## src/rtl/lsu_pkg.sv

```systemverilog
// Shared definitions for the load/store controller: funct3 codes, FSM states
// and the alignment/legality rule applied at request accept.
package lsu_pkg;

    localparam logic [2:0] F3_B  = 3'b000;
    localparam logic [2:0] F3_H  = 3'b001;
    localparam logic [2:0] F3_W  = 3'b010;
    localparam logic [2:0] F3_BU = 3'b100;
    localparam logic [2:0] F3_HU = 3'b101;

    typedef enum logic [1:0] {
        S_IDLE = 2'd0,
        S_LOAD = 2'd1,
        S_RMW  = 2'd2,
        S_RESP = 2'd3
    } state_t;

    // Unsigned variants exist only for loads; stores stop at SW.
    function automatic logic legal_access(input logic we, input logic [2:0] funct3,
                                          input logic [1:0] addr_lo);
        logic ok;
        ok = 1'b0;
        case (funct3)
            F3_B:    ok = 1'b1;
            F3_H:    ok = ~addr_lo[0];
            F3_W:    ok = (addr_lo == 2'b00);
            F3_BU:   ok = ~we;
            F3_HU:   ok = ~we & ~addr_lo[0];
            default: ok = 1'b0;
        endcase
        return ok;
    endfunction

endpackage

```

## src/rtl/lsu_ctrl_if.sv

```systemverilog
// Execute-stage request/response handshake plus the single data memory port.
// The master side is the environment (execute stage and data_mem together).
interface lsu_ctrl_if #(parameter int ADDR_WIDTH = 10);

    logic                  req_valid;
    logic                  req_ready;
    logic                  req_we;
    logic [2:0]            req_funct3;
    logic [31:0]           req_addr;
    logic [31:0]           req_wdata;
    logic                  resp_valid;
    logic                  resp_err;
    logic [31:0]           resp_rdata;
    logic                  mem_we;
    logic [ADDR_WIDTH-1:0] mem_a;
    logic [31:0]           mem_wd;
    logic [31:0]           mem_rd;

    modport master (
        output req_valid, req_we, req_funct3, req_addr, req_wdata, mem_rd,
        input  req_ready, resp_valid, resp_err, resp_rdata, mem_we, mem_a, mem_wd
    );

    modport slave (
        input  req_valid, req_we, req_funct3, req_addr, req_wdata, mem_rd,
        output req_ready, resp_valid, resp_err, resp_rdata, mem_we, mem_a, mem_wd
    );

endinterface

```

## src/rtl/lsu_lane.sv

```systemverilog
// Byte/halfword lane logic shared by the load path (select + extend) and the
// read-modify-write path (merge store data into the old word).
module lsu_lane
    import lsu_pkg::*;
(
    input  logic [31:0] word,
    input  logic [15:0] wdata,
    input  logic [2:0]  funct3,
    input  logic [1:0]  addr_lo,
    output logic [31:0] load_data,
    output logic [31:0] store_word
);

    logic [7:0]  byte_sel;
    logic [15:0] half_sel;

    always_comb begin
        byte_sel = word[{addr_lo, 3'b000} +: 8];
        half_sel = addr_lo[1] ? word[31:16] : word[15:0];

        case (funct3)
            F3_B:    load_data = {{24{byte_sel[7]}}, byte_sel};
            F3_BU:   load_data = {24'd0, byte_sel};
            F3_H:    load_data = {{16{half_sel[15]}}, half_sel};
            F3_HU:   load_data = {16'd0, half_sel};
            default: load_data = word;
        endcase

        store_word = word;
        case (funct3[1:0])
            2'b00: store_word[{addr_lo, 3'b000} +: 8] = wdata[7:0];
            2'b01: begin
                if (addr_lo[1]) store_word[31:16] = wdata;
                else            store_word[15:0]  = wdata;
            end
            default: store_word = word;
        endcase
    end

endmodule

```

## src/rtl/lsu_ctrl.sv

```systemverilog
// Load/store controller: one access at a time on a word-wide synchronous
// memory, with RMW for sub-word stores and error reporting for bad accesses.
module lsu_ctrl
    import lsu_pkg::*;
#(
    parameter int ADDR_WIDTH = 10
) (
    input  logic        clk,
    input  logic        rst,
    lsu_ctrl_if.slave   bus
);

    state_t                state_q, state_d;
    logic                  err_q, err_d;
    logic [2:0]            funct3_q, funct3_d;
    logic [ADDR_WIDTH+1:0] addr_q, addr_d;
    logic [15:0]           wdata_q, wdata_d;

    logic                  accept;
    logic                  legal;
    logic [31:0]           lane_load;
    logic [31:0]           lane_store;
    logic                  unused_addr_hi;

    assign bus.req_ready  = (state_q == S_IDLE) && !rst;
    assign accept         = bus.req_valid && bus.req_ready;
    assign legal          = legal_access(bus.req_we, bus.req_funct3, bus.req_addr[1:0]);
    // Byte addresses beyond the memory alias onto it.
    assign unused_addr_hi = ^bus.req_addr[31:ADDR_WIDTH+2];

    lsu_lane u_lane (
        .word       (bus.mem_rd),
        .wdata      (wdata_q),
        .funct3     (funct3_q),
        .addr_lo    (addr_q[1:0]),
        .load_data  (lane_load),
        .store_word (lane_store)
    );

    always_comb begin
        state_d  = state_q;
        err_d    = err_q;
        funct3_d = funct3_q;
        addr_d   = addr_q;
        wdata_d  = wdata_q;

        bus.resp_valid = 1'b0;
        bus.resp_err   = 1'b0;
        bus.resp_rdata = 32'd0;
        bus.mem_we     = 1'b0;
        bus.mem_a      = addr_q[ADDR_WIDTH+1:2];
        bus.mem_wd     = 32'd0;

        case (state_q)
            S_IDLE: begin
                bus.mem_a = bus.req_addr[ADDR_WIDTH+1:2];
                if (accept) begin
                    funct3_d = bus.req_funct3;
                    addr_d   = bus.req_addr[ADDR_WIDTH+1:0];
                    wdata_d  = bus.req_wdata[15:0];
                    err_d    = !legal;
                    if (!legal) begin
                        state_d = S_RESP;
                    end else if (!bus.req_we) begin
                        state_d = S_LOAD;
                    end else if (bus.req_funct3 == F3_W) begin
                        bus.mem_we = 1'b1;
                        bus.mem_wd = bus.req_wdata;
                        state_d    = S_RESP;
                    end else begin
                        state_d = S_RMW;
                    end
                end
            end
            S_LOAD: begin
                bus.resp_valid = 1'b1;
                bus.resp_rdata = lane_load;
                state_d        = S_IDLE;
            end
            S_RMW: begin
                bus.mem_we = 1'b1;
                bus.mem_wd = lane_store;
                state_d    = S_RESP;
            end
            S_RESP: begin
                bus.resp_valid = 1'b1;
                bus.resp_err   = err_q;
                state_d        = S_IDLE;
            end
            default: state_d = S_IDLE;
        endcase

        // Reset silences the port, which also drops an in-flight RMW write.
        if (rst) begin
            bus.resp_valid = 1'b0;
            bus.resp_err   = 1'b0;
            bus.resp_rdata = 32'd0;
            bus.mem_we     = 1'b0;
            bus.mem_a      = '0;
            bus.mem_wd     = 32'd0;
        end
    end

    always_ff @(posedge clk) begin
        if (rst) begin
            state_q <= S_IDLE;
            err_q   <= 1'b0;
        end else begin
            state_q <= state_d;
            err_q   <= err_d;
        end
    end

    always_ff @(posedge clk) begin
        funct3_q <= funct3_d;
        addr_q   <= addr_d;
        wdata_q  <= wdata_d;
    end

endmodule

```

## src/flat_wrapper.sv

```systemverilog
// flat-port wrapper written by rule: the top's interface ports become plain ports
module lsu_ctrl_flat import lsu_pkg::*;
#(
    parameter int ADDR_WIDTH = 10
)
  (clk, rst, bus_req_valid, bus_req_we, bus_req_funct3, bus_req_addr, bus_req_wdata, bus_mem_rd, bus_req_ready, bus_resp_valid, bus_resp_err, bus_resp_rdata, bus_mem_we, bus_mem_a, bus_mem_wd);
  lsu_ctrl_if #(.ADDR_WIDTH(ADDR_WIDTH)) bus_i ();
  input  logic clk;
  input  logic rst;
  input wire logic [$bits(bus_i.req_valid)-1:0] bus_req_valid;
  input wire logic [$bits(bus_i.req_we)-1:0] bus_req_we;
  input wire logic [$bits(bus_i.req_funct3)-1:0] bus_req_funct3;
  input wire logic [$bits(bus_i.req_addr)-1:0] bus_req_addr;
  input wire logic [$bits(bus_i.req_wdata)-1:0] bus_req_wdata;
  input wire logic [$bits(bus_i.mem_rd)-1:0] bus_mem_rd;
  output wire logic [$bits(bus_i.req_ready)-1:0] bus_req_ready;
  output wire logic [$bits(bus_i.resp_valid)-1:0] bus_resp_valid;
  output wire logic [$bits(bus_i.resp_err)-1:0] bus_resp_err;
  output wire logic [$bits(bus_i.resp_rdata)-1:0] bus_resp_rdata;
  output wire logic [$bits(bus_i.mem_we)-1:0] bus_mem_we;
  output wire logic [$bits(bus_i.mem_a)-1:0] bus_mem_a;
  output wire logic [$bits(bus_i.mem_wd)-1:0] bus_mem_wd;
  assign bus_i.req_valid = bus_req_valid;
  assign bus_i.req_we = bus_req_we;
  assign bus_i.req_funct3 = bus_req_funct3;
  assign bus_i.req_addr = bus_req_addr;
  assign bus_i.req_wdata = bus_req_wdata;
  assign bus_i.mem_rd = bus_mem_rd;
  assign bus_req_ready = bus_i.req_ready;
  assign bus_resp_valid = bus_i.resp_valid;
  assign bus_resp_err = bus_i.resp_err;
  assign bus_resp_rdata = bus_i.resp_rdata;
  assign bus_mem_we = bus_i.mem_we;
  assign bus_mem_a = bus_i.mem_a;
  assign bus_mem_wd = bus_i.mem_wd;
  lsu_ctrl #(.ADDR_WIDTH(ADDR_WIDTH)) u_core (.clk(clk), .rst(rst), .bus(bus_i));
endmodule
```

## config.mk

```make
export PLATFORM = asap7
export DESIGN_NAME = lsu_ctrl_flat
export DESIGN_NICKNAME = d
export VERILOG_FILES = /design/src/rtl/lsu_pkg.sv /design/src/rtl/lsu_ctrl_if.sv /design/src/rtl/lsu_lane.sv /design/src/rtl/lsu_ctrl.sv /design/src/flat_wrapper.sv
export SDC_FILE = /design/constraint.sdc
export NUM_CORES = 1
export LEC_CHECK = 0
export BUFFER_PORTS_ARGS = -buffer_cell BUFx2_ASAP7_75t_R
export CELL_PAD_IN_SITES_DETAIL_PLACEMENT = 0
export CELL_PAD_IN_SITES_GLOBAL_PLACEMENT = 2
export CORE_MARGIN = 1.2
export CORE_UTILIZATION = 32
export CORNER = WC
export CTS_BUF_LIST = BUFx2_ASAP7_75t_R
export CTS_CLUSTER_SIZE = 16
export DETAILED_ROUTE_END_ITERATION = 10
export PLACE_DENSITY = 0.95
export SYNTH_ARGS = -nofsm -noshare
export SYNTH_HDL_FRONTEND = slang
export SYNTH_HIERARCHICAL = 1
export SYNTH_MINIMUM_KEEP_SIZE = 0
export SYNTH_SLANG_ARGS = --single-unit
```

## constraint.sdc

```tcl
# times in ps, capacitances in fF
create_clock -name clk -period 850 [get_ports clk]
set_input_delay 85 -clock clk [delete_from_list [all_inputs] [get_ports clk]]
set_output_delay 85 -clock clk [all_outputs]
set_load 2 [all_outputs]
```

==> results.py, run 1 <==
metrics = {
    "route": {
        "dr.pass1.iters": 5,
        "wl_m4_um": 222,
        "wl_m2_um": 698,
        "top_layer_used": "M5",
        "drt_iter0_drc": 180,
        "drc": 0,
        "via_per_inst": 7.65,
        "routed_wl_um": 1850,
        "ant_nets": 0,
        "avgRoutedWirePerCell_um": 2.46,
        "wl_m3_um": 836,
        "vias": 5745,
    },
    "outcome": {
        "outcome": "finished clean",
    },
    "grt": {
        "grt_first_pass_wirelength_um": 2720,
        "gr-total-overflow": 0,
        "grt_pass1_vias": 5166,
        "grt_max_degree": 43,
        "track_usage": 0.0816,
    },
    "clock_network": {
        "clk_latency_ps": 80,
        "clk_pin_slew_worst_paths_ps": 56,
        "postCtsHoldBufs": 0,
        "cts_buffers": 5,
        "clk_path_buf_depth": 2,
        "ctsResizeCount": 0,
        "clock-sinks": 34,
        "clockRootBuffer": "BUFx2",
        "cts_tree": "built",
        "cts_setup_buffers": 0,
        "htreeDepth": 2,
    },
    "timing": {
        "fin_tns_setup_ps": 0,
        "timing.fmax_ghz": 1.39,
        "hold_violations": 0,
        "slew_headroom": 0.0868,
        "post-route-min-period_ps": 718,
        "setup_viol": 0,
        "fin_skew_ps": 9.26,
        "rsz0062_at_grt": "no",
        "drv_slew": 0,
        "tightest_slew_ps": 292,
        "fin_crit_sh": 0.845,
    },
    "worst_setup_path": {
        "path_class": "reg -> out",
        "start_kind": "register",
        "cp.required_ps": 765,
        "critPathMaxFanout": 35,
        "crit_path_end_kind": "output port",
        "arrival_ps": 633,
    },
    "synth": {
        "synth.distinct_cells": 30,
        "synthArstFlopShare": 0,
        "post-synth-top-area-cell": "DFFHQNx1",
        "synth-seq-cells": 34,
        "yosys-top-cells-area": "DFFHQNx1 (17%), AO21x1 (11%), OA211x2 (8.1%)",
        "synthTopCellsByCount": "AO21x1 (77), AND3x1 (50), INVx1 (43), BUFx2 (41), OA211x2 (41)",
        "syn-num-nets": 651,
        "synthCells": 548,
        "yosysSeqAreaShare": 0.167,
        "postSynthAreaPerCell_um2": 0.108,
        "syn_area_um2": 59.2,
        "yosysTopAreaCellShare": 0.167,
        "synthFlopType": "DFFHQNx1",
        "yosysWarnings": 34,
        "synth_most_common_cell": "AO21x1",
    },
    "run": {
        "maxCapViolCount": 0,
    },
    "pwr": {
        "peakVddDrop_mv": 0.868,
        "switching_power_mw": 0.0897,
        "power_frac_comb": 0.645,
        "p_per_area_mw_per_mm2": 3140,
        "pwr-share-clk": 0.090,
        "p_leak_nw": 842,
        "switching_share": 0.416,
        "pwr-share-seq": 0.265,
        "p_int_mw": 0.125,
    },
    "layout": {
        "antenna_cells": 0,
        "drive_gt1_frac": 0.498,
        "final_util": 0.383,
        "final_nets": 755,
        "area_growth_pct": 15.9,
        "instances_no_fill": 751,
    },
    "placement": {
        "numPortBuffers": 160,
        "dp.cells": 743,
        "gp_congestion": 0.612,
        "hpwl_um": 1430,
    },
    "die": {
        "dieArea_um2": 256,
        "die_y_um": 16.0,
        "coreArea_um2": 179,
        "io_pins": 181,
        "die_x_um": 16.0,
        "std_cell_rows": 49,
        "start_util": 0.330,
    },
    "min_path": {
        "hold_class": "in -> reg",
    },
}
per-stage QoR:
step / total power, mW / hold slack, ps / cell area [um^2] / setup slack (ps)
after floorplan: 0.183 / 97.7 / 59.2 / 383
after global placement: 0.194 / 104 / 68.1 / 233
after detailed placement: 0.196 / 106 / 68.1 / 223
after CTS: 0.215 / 25.7 / 68.7 / 136
after global routing: 0.223 / 19.9 / 68.7 / 103
final: 0.215 / 28.5 / 68.7 / 132
per-layer routing:
| layer | track usage | up-vias |
|---|---|---|
| M7 | 0 | - |
| M6 | 0 | 0 |
| M5 | 0.0269 | 0 |
| M4 | 0.0381 | 82 |
| M3 | 0.157 | 473 |
| M2 | 0.176 | 3014 |
| M1 | - | 2176 |
flip-flops by register name, indices dropped and copies added (netlist names):
signal and count:
u_core/addr_q 12, u_core/err_q 1, u_core/funct3_q 3, u_core/state_q 2
u_core/wdata_q 16
cells by family after synthesis:
group	count (synthesis)	share of synthesized area
AND/OR/NAND/NOR	181	0.276
AO/OA/AOI/OAI	216	0.415
buffers and inverters	117	0.142
flip-flops	34	0.167
power groups by stage:
stage / Clock [mW] / Sequential, mW / Combinational, mW
after floorplan: 0 / 0.0577 / 0.125
after global placement: 0 / 0.0584 / 0.136
after detailed placement: 0 / 0.0586 / 0.137
after CTS: 0.0196 / 0.0571 / 0.138
after global routing: 0.0208 / 0.0576 / 0.145
final: 0.0193 / 0.0571 / 0.139
cell usage in the layout, fill, tap and decap left out, types with 3 or more instances in the layout:
| master | synthesis | layout |
|---|---|---|
| AND2x2 | 29 | 29 |
| AND3x1 | 50 | 50 |
| AO21x1 | 77 | 77 |
| AO221x1 | 26 | 26 |
| AO22x1 | 3 | 3 |
| AO22x2 | 30 | 30 |
| BUFx2 | 41 | 172 |
| DFFHQNx1 | 34 | 33 |
| INVx1 | 43 | 40 |
| INVx2 | 2 | 7 |
| NAND2x1 | 29 | 29 |
| NOR2x1 | 36 | 36 |
| OA211x2 | 41 | 41 |
| OA21x2 | 23 | 23 |
| OA22x2 | 7 | 7 |
| OAI21x1 | 7 | 7 |
| OR2x2 | 8 | 8 |
| OR3x1 | 16 | 16 |
| OR4x1 | 8 | 8 |
final timing paths:
kind / startpoint / to / slack, ps / depth (start not counted)
hold / removal: bus_req_addr[3] / u_core/addr_q[3]$_DFFE_PP_ / 29 / 2
hold reg to reg: u_core/err_q$_SDFFE_PP0P_ / u_core/err_q$_SDFFE_PP0P_ / 105 / 2
setup / recovery: u_core/addr_q[1]$_DFFE_PP_ / bus_resp_rdata[12] / 132 / 7
setup reg to reg: u_core/state_q[0]$_SDFFE_PP0P_ / u_core/wdata_q[11]$_DFFE_PP_ / 362 / 4
critical path, stage by stage, from the launching register on:
cell      delay [ps]
DFFHQNx1         101
INVx2             47
INVx2            107
AO211x2           77
OA211x2           85
AO221x1           56
AND3x1            38
BUFx2             34
layout make-up:
cell class	count	area (um^2)
fillers	923	111
repair buffers	168	12.3
inverters	46	2.11
clock inverters	3	0.204
flip-flops and latches	34	9.93
multi-input cells	397	40.9
well taps	98	2.86
clock buffers	5	0.365
(Power assumes the default switching activity.)
==> run 2: changes to the inputs <==
Settings changed: CORE_UTILIZATION 32 to 27, PLACE_DENSITY 0.95 to 0.91.
Clock period 850 ps to 630 ps, I/O delays scaled along.
==> run 2 against run 1 <==
  * Clock skew decreased by 0.56 ps
  * Sequential power increased by 35%
  * Cell count increased by 2.8%
==> results.py, run 2 (synthesis gave the netlist of run 1 again) <==
metrics = {
    "outcome": {
        "outcome": "finished clean",
    },
    "placement": {
        "dp.cells": 757,
        "numPortBuffers": 160,
        "hpwl_um": 1470,
        "gp_congestion": 0.568,
        "place_ws_ps": 62.1,
    },
    "die": {
        "die_y_um": 17.2,
        "std_cell_rows": 54,
        "die_x_um": 17.2,
        "io_pins": 181,
        "coreArea_um2": 215,
        "dieArea_um2": 296,
        "start_util": 0.276,
    },
    "worst_setup_path": {
        "cp.required_ps": 567,
        "arrival_ps": 541,
        "start_kind": "register",
        "path_class": "reg -> out",
        "crit_path_end_kind": "output port",
        "critPathMaxFanout": 22,
    },
    "clock_network": {
        "cts_buffers": 5,
        "clock-sinks": 34,
        "clk_pin_slew_worst_paths_ps": 56,
        "clk_latency_ps": 80,
        "htreeDepth": 2,
        "clockRootBuffer": "BUFx2",
        "cts_tree": "built",
        "clk_path_buf_depth": 2,
    },
    "timing": {
        "rsz0062_at_grt": "no",
        "fin_tns_setup_ps": 0,
        "fin_crit_sh": 0.959,
        "hold_violations": 0,
        "drv_slew": 0,
        "slew_headroom": 0.143,
        "post-route-min-period_ps": 604,
        "setup_viol": 0,
        "worst_slack_ps": 25.9,
        "timing.fmax_ghz": 1.66,
        "fin_skew_ps": 8.70,
        "tightest_slew_ps": 274,
    },
    "route": {
        "routed_wl_um": 1960,
        "drt_iter0_drc": 262,
        "ant_nets": 0,
        "via_per_inst": 7.39,
        "avgRoutedWirePerCell_um": 2.54,
        "drc": 0,
        "dr.pass1.iters": 5,
        "vias": 5706,
    },
    "layout": {
        "area_growth_pct": 18.4,
        "regMostFlops": "u_core/wdata_q",
        "drive_gt1_frac": 0.511,
        "largest_register_ffs": 16,
        "final_cell_mix": "BUFx2 (179), AO21x1 (77), AND3x1 (50)",
        "instances_no_fill": 772,
        "reg_top3": "u_core/wdata_q (16), u_core/addr_q (12), u_core/funct3_q (3)",
        "final_nets": 766,
        "fillers": 1147,
        "antenna_cells": 0,
        "final_util": 0.326,
        "final_common_cell": "BUFx2",
    },
    "grt": {
        "grt_pass1_vias": 4961,
        "track_usage": 0.0747,
        "grt_first_pass_wirelength_um": 2830,
        "gr-total-overflow": 0,
        "grt_max_degree": 65,
    },
    "min_path": {
        "hold_class": "in -> reg",
    },
    "run": {
        "maxCapViolCount": 0,
    },
    "pwr": {
        "p_per_area_mw_per_mm2": 4210,
        "p_leak_nw": 863,
        "peakVddDrop_mv": 1.06,
    },
}
run 2: changes by cell type in the layout (fill, tap and decap cells not counted), moves of 2 or more:
cell and delta:
BUFx2 +7, BUFx5 +2, INVx1 -2, INVx3 +2
run 2: worst paths after layout:
path | slack, ps | end | start | depth (start not counted)
min | 7 | u_core/addr_q[8]$_DFFE_PP_ | bus_req_addr[8] | 2
min reg2reg | 105 | u_core/err_q$_SDFFE_PP0P_ | u_core/err_q$_SDFFE_PP0P_ | 2
max | 26 | bus_resp_rdata[4] | u_core/addr_q[0]$_DFFE_PP_ | 8
max reg2reg | 236 | u_core/wdata_q[5]$_DFFE_PP_ | u_core/state_q[0]$_SDFFE_PP0P_ | 4
run 2: routing by layer:
layer / GRT usage / up-vias / wire length (um)
M1: - / 2201 / -
M2: 0.170 / 3001 / 760
M3: 0.135 / 416 / 858
M4: 0.0356 / 84 / 234
M5: 0.0259 / 4 / 105
M6: 0 / 0 / 0
M7: 0 / - / 0
run 2: area by class of cell:
cell class | count | area [um^2] | area share
Sequential cell | 34 | 9.93 | 0.142
Clock inverter | 3 | 0.204 | 0.00291
Clock buffer | 5 | 0.365 | 0.00520
Inverter | 46 | 2.20 | 0.0314
Tap cell | 108 | 3.15 | 0.0449
Timing Repair Buffer | 178 | 13.2 | 0.188
Multi-Input combinational cell | 398 | 41.1 | 0.586
run 2: stage by stage:
step	hold slack [ps]	total power, mW	instance area [um^2]
after global routing	0.352	0.306	70.1
final	7.33	0.295	70.1
after global placement	103	0.267	68.8
after CTS	4.26	0.292	69.5
after floorplan	75.7	0.247	59.2
after detailed placement	104	0.267	68.8
run 2: critical path: stages, from the launching register on:
cell,delay (ps)
DFFHQNx1,109
INVx4,51
BUFx2,85
NAND2x1,23
OA211x2,56
OAI21x1,20
OA211x2,42
AND3x1,36
BUFx2,34
run 2: what timing repair did:
action,4_1_cts,5_1_grt
pin swaps,0,1
endpoints found under the setup margin,44,47
resized for setup,6,8
gates cloned,0,1
setup buffers,0,2
hold endpoints to repair,0,4
hold buffers,0,4
run 2: power by group:
group | internal [mW] | total, mW | switching (mW)
Sequential | 0.0682 | 0.0773 | 0.00906
Clock | 0.00770 | 0.0258 | 0.0181
Combinational | 0.0952 | 0.192 | 0.0959
Total | 0.171 | 0.295 | 0.123
==> run 3: changes to the inputs <==
Settings changed: SYNTH_HIERARCHICAL 1 to unset, SYNTH_MINIMUM_KEEP_SIZE 0 to unset.
==> run 3 against run 2 <==
  * Wire length down 2.7%
  * First-iteration DRC count down 49%
  * Global-route usage up 0.18 points
  * Register-to-register slack worse by 83 ps
  * Non-clock buffer count up 1
  * Critical path depth down 1
  * Critical endpoint is now bus_mem_wd[18]
  * Maximum frequency up 0.32%
  * Largest power group unchanged
  * Core utilization up 0.30 points
  * Critical path type unchanged
  * Synthesized cell count down 6.2%
==> results.py, run 3 <==
metrics = {
    "outcome": {
        "outcome": "finished clean",
    },
    "synth": {
        "postSynthAreaPerCell_um2": 0.111,
        "syn_area_um2": 57.1,
        "synthTopCellsByCount": "AO21x1 (93), NOR2x1 (54), BUFx2 (48), OA21x2 (42), DFFHQNx1 (34)",
        "synth-seq-cells": 34,
        "post-synth-top-area-cell": "DFFHQNx1",
        "synth.distinct_cells": 35,
        "synthArstFlopShare": 0,
        "yosysTopAreaCellShare": 0.174,
        "yosys-top-cells-area": "DFFHQNx1 (17%), AO21x1 (14%), NOR2x1 (8.3%)",
        "yosysSeqAreaShare": 0.174,
        "synthFlopType": "DFFHQNx1",
        "synthCells": 514,
        "synth_most_common_cell": "AO21x1",
        "yosysWarnings": 1,
        "syn-num-nets": 617,
    },
    "route": {
        "ant_nets": 0,
        "drt_iter0_drc": 134,
        "via_per_inst": 7.47,
        "avgRoutedWirePerCell_um": 2.58,
        "wl_m4_um": 241,
        "wl_m2_um": 766,
        "wl_m3_um": 789,
        "routed_wl_um": 1910,
        "dr.pass1.iters": 4,
        "drc": 0,
        "vias": 5527,
    },
    "grt": {
        "grt_max_degree": 35,
        "gr-total-overflow": 0,
        "grt_pass1_vias": 4924,
        "track_usage": 0.0765,
        "grt_first_pass_wirelength_um": 2760,
    },
    "timing": {
        "fin_crit_sh": 0.956,
        "post-route-min-period_ps": 602,
        "worst_slack_ps": 27.8,
        "fin_skew_ps": 4.31,
        "fin_tns_setup_ps": 0,
        "rsz0062_at_grt": "no",
        "slew_headroom": 0.271,
        "drv_slew": 0,
        "tightest_slew_ps": 233,
        "setup_viol": 0,
        "hold_violations": 0,
        "timing.fmax_ghz": 1.66,
    },
    "worst_setup_path": {
        "rr_worst_depth": 6,
        "r2r-end": "u_core.wdata_q[3]$_DFFE_PP_",
        "critPathBufInv": 3,
        "crit_family": "compound AO/OA/AOI/OAI gates",
        "start_kind": "register",
        "slowest_stage": "AO211x2",
        "critPathMaxFanout": 19,
        "arrival_ps": 539,
        "crit_path_end_kind": "output port",
        "cpPeakStageDelay_ps": 103,
        "worstPathCellList": "BUFx3 -> BUFx2 -> AO211x2 -> NOR2x1 -> AO21x1 -> AO22x2 -> BUFx2",
        "path_class": "reg -> out",
        "crit_top_cell": "BUFx2",
        "r2r-start": "u_core.state_q[0]$_SDFFE_PP0P_",
        "r2r_slack_ps": 153,
        "cp.required_ps": 567,
    },
    "layout": {
        "regMostFlops": "u_core.wdata_q",
        "fillers": 1126,
        "largest_register_ffs": 16,
        "antenna_cells": 0,
        "final_nets": 736,
        "ff_latch_area_um2": 9.94,
        "reg_top3": "u_core.wdata_q (16), u_core.addr_q (12), u_core.funct3_q (3)",
        "final_common_cell": "BUFx2",
        "drive_gt1_frac": 0.532,
        "final_cell_mix": "BUFx2 (179), AO21x1 (92), NOR2x1 (54)",
        "area_growth_pct": 19.5,
        "multi_input_area_um2": 40.9,
    },
    "pwr": {
        "p_int_mw": 0.153,
        "pwr-share-seq": 0.308,
        "p_per_area_mw_per_mm2": 3980,
        "peakVddDrop_mv": 0.947,
        "pwr-share-clk": 0.095,
        "p_leak_nw": 898,
        "switching_power_mw": 0.117,
        "switching_share": 0.431,
        "power_frac_comb": 0.598,
    },
    "placement": {
        "numPortBuffers": 160,
        "hpwl_um": 1450,
        "place_ws_ps": 69.1,
        "gp_congestion": 0.549,
    },
    "clock_network": {
        "cts_tree": "built",
        "clk_latency_ps": 76,
        "clk_path_buf_depth": 2,
        "clock-sinks": 34,
        "postCtsHoldBufs": 0,
        "clk_pin_slew_worst_paths_ps": 53,
        "clockRootBuffer": "BUFx2",
        "cts_buffers": 5,
        "htreeDepth": 2,
    },
    "min_path": {
        "min-delay-start": "bus_req_wdata[8]",
        "hold_class": "in -> reg",
        "min_to": "u_core.wdata_q[8]$_DFFE_PP_",
        "min_path_cells": 2,
    },
    "die": {
        "die_x_um": 16.9,
        "io_pins": 181,
        "dieArea_um2": 287,
        "start_util": 0.276,
        "die_y_um": 16.9,
        "coreArea_um2": 207,
        "std_cell_rows": 53,
    },
    "run": {
        "maxCapViolCount": 0,
    },
}
-- run 3: changes by cell type after synthesis, sizes merged, moves of 12 or more --
cell,delta
AND3,-43
INV,-37
AO221,-25
AO21,+22
NOR2,+19
OA21,+19
OR3,+17
AOI21,+16
AO32,+15
NAND2,-15
OA211,-12
-- run 3: what timing repair did --
| action | 4_1_cts | 5_1_grt |
|---|---|---|
| endpoints found under the setup margin | 33 | 31 |
| resized for setup | 2 | 0 |
| pin swaps | 1 | 0 |
| gates cloned | 1 | 0 |
| setup buffers | 0 | 2 |
| endpoints found under the hold margin | 0 | 0 |
-- run 3: kinds of logic (layout without fill, tap and decap cells) --
family | after synthesis | in the layout | synth area share
flip-flops | 34 | 34 | 0.174
buffers and inverters | 77 | 196 | 0.115
AND/OR/NAND/NOR | 151 | 152 | 0.240
AO/OA/AOI/OAI | 252 | 252 | 0.472
-- run 3: per-layer routing --
layer  track usage  share of wire  up-vias
M4          0.0315           0.13       93
M6               0         0.0031        2
M3           0.132           0.41      402
M1               -              -     2102
M5          0.0249          0.054        4
M2           0.188           0.40     2924
M7               0              0        -
-- run 3: worst max-delay path by stage --
stage,startpoint,endpoint,slack (ps),cells past startpoint
final,u_core.addr_q[1]$_DFFE_PP_,bus_mem_wd[18],28,7
after global routing,u_core.state_q[0]$_SDFFE_PP0P_,bus_mem_wd[22],7,6
after CTS,u_core.addr_q[1]$_DFFE_PP_,bus_resp_rdata[15],10,7
after detailed placement,u_core.state_q[0]$_SDFFE_PP0P_,bus_mem_wd[22],69,6
after global placement,u_core.state_q[0]$_SDFFE_PP0P_,bus_mem_wd[22],70,6
after floorplan,u_core.addr_q[1]$_DFFE_PP_,bus_resp_rdata[6],198,7
-- run 3: per-stage QoR --
stage | power [mW] | util | instances | hold WS, ps | area, um^2
after floorplan | 0.222 | - | 514 | 75.7 | 57.1
after global placement | 0.245 | 0.324 | 729 | 94.9 | 67.1
after detailed placement | 0.245 | 0.324 | 729 | 94.5 | 67.1
after CTS | 0.271 | 0.328 | 738 | 5.71 | 68.0
after global routing | 0.283 | 0.329 | 740 | 0.696 | 68.2
final | 0.271 | 0.329 | 740 | 9.95 | 68.2
-- run 3: area by class of cell --
cell class	count	area share
clock inverters	2	0.00171
well taps	106	0.0453
flip-flops and latches	34	0.146
clock buffers	6	0.00641
inverters	9	0.00705
repair buffers	179	0.193
multi-input cells	404	0.600
-- run 3: power groups by stage --
stage | registers [mW] | logic (mW) | clock network [mW]
3_5_place_dp | 0.0868 | 0.159 | 0
3_3_place_gp | 0.0868 | 0.159 | 0
5_1_grt | 0.0845 | 0.170 | 0.0281
4_1_cts | 0.0846 | 0.160 | 0.0264
6_report | 0.0835 | 0.162 | 0.0257
2_1_floorplan | 0.0816 | 0.140 | 0
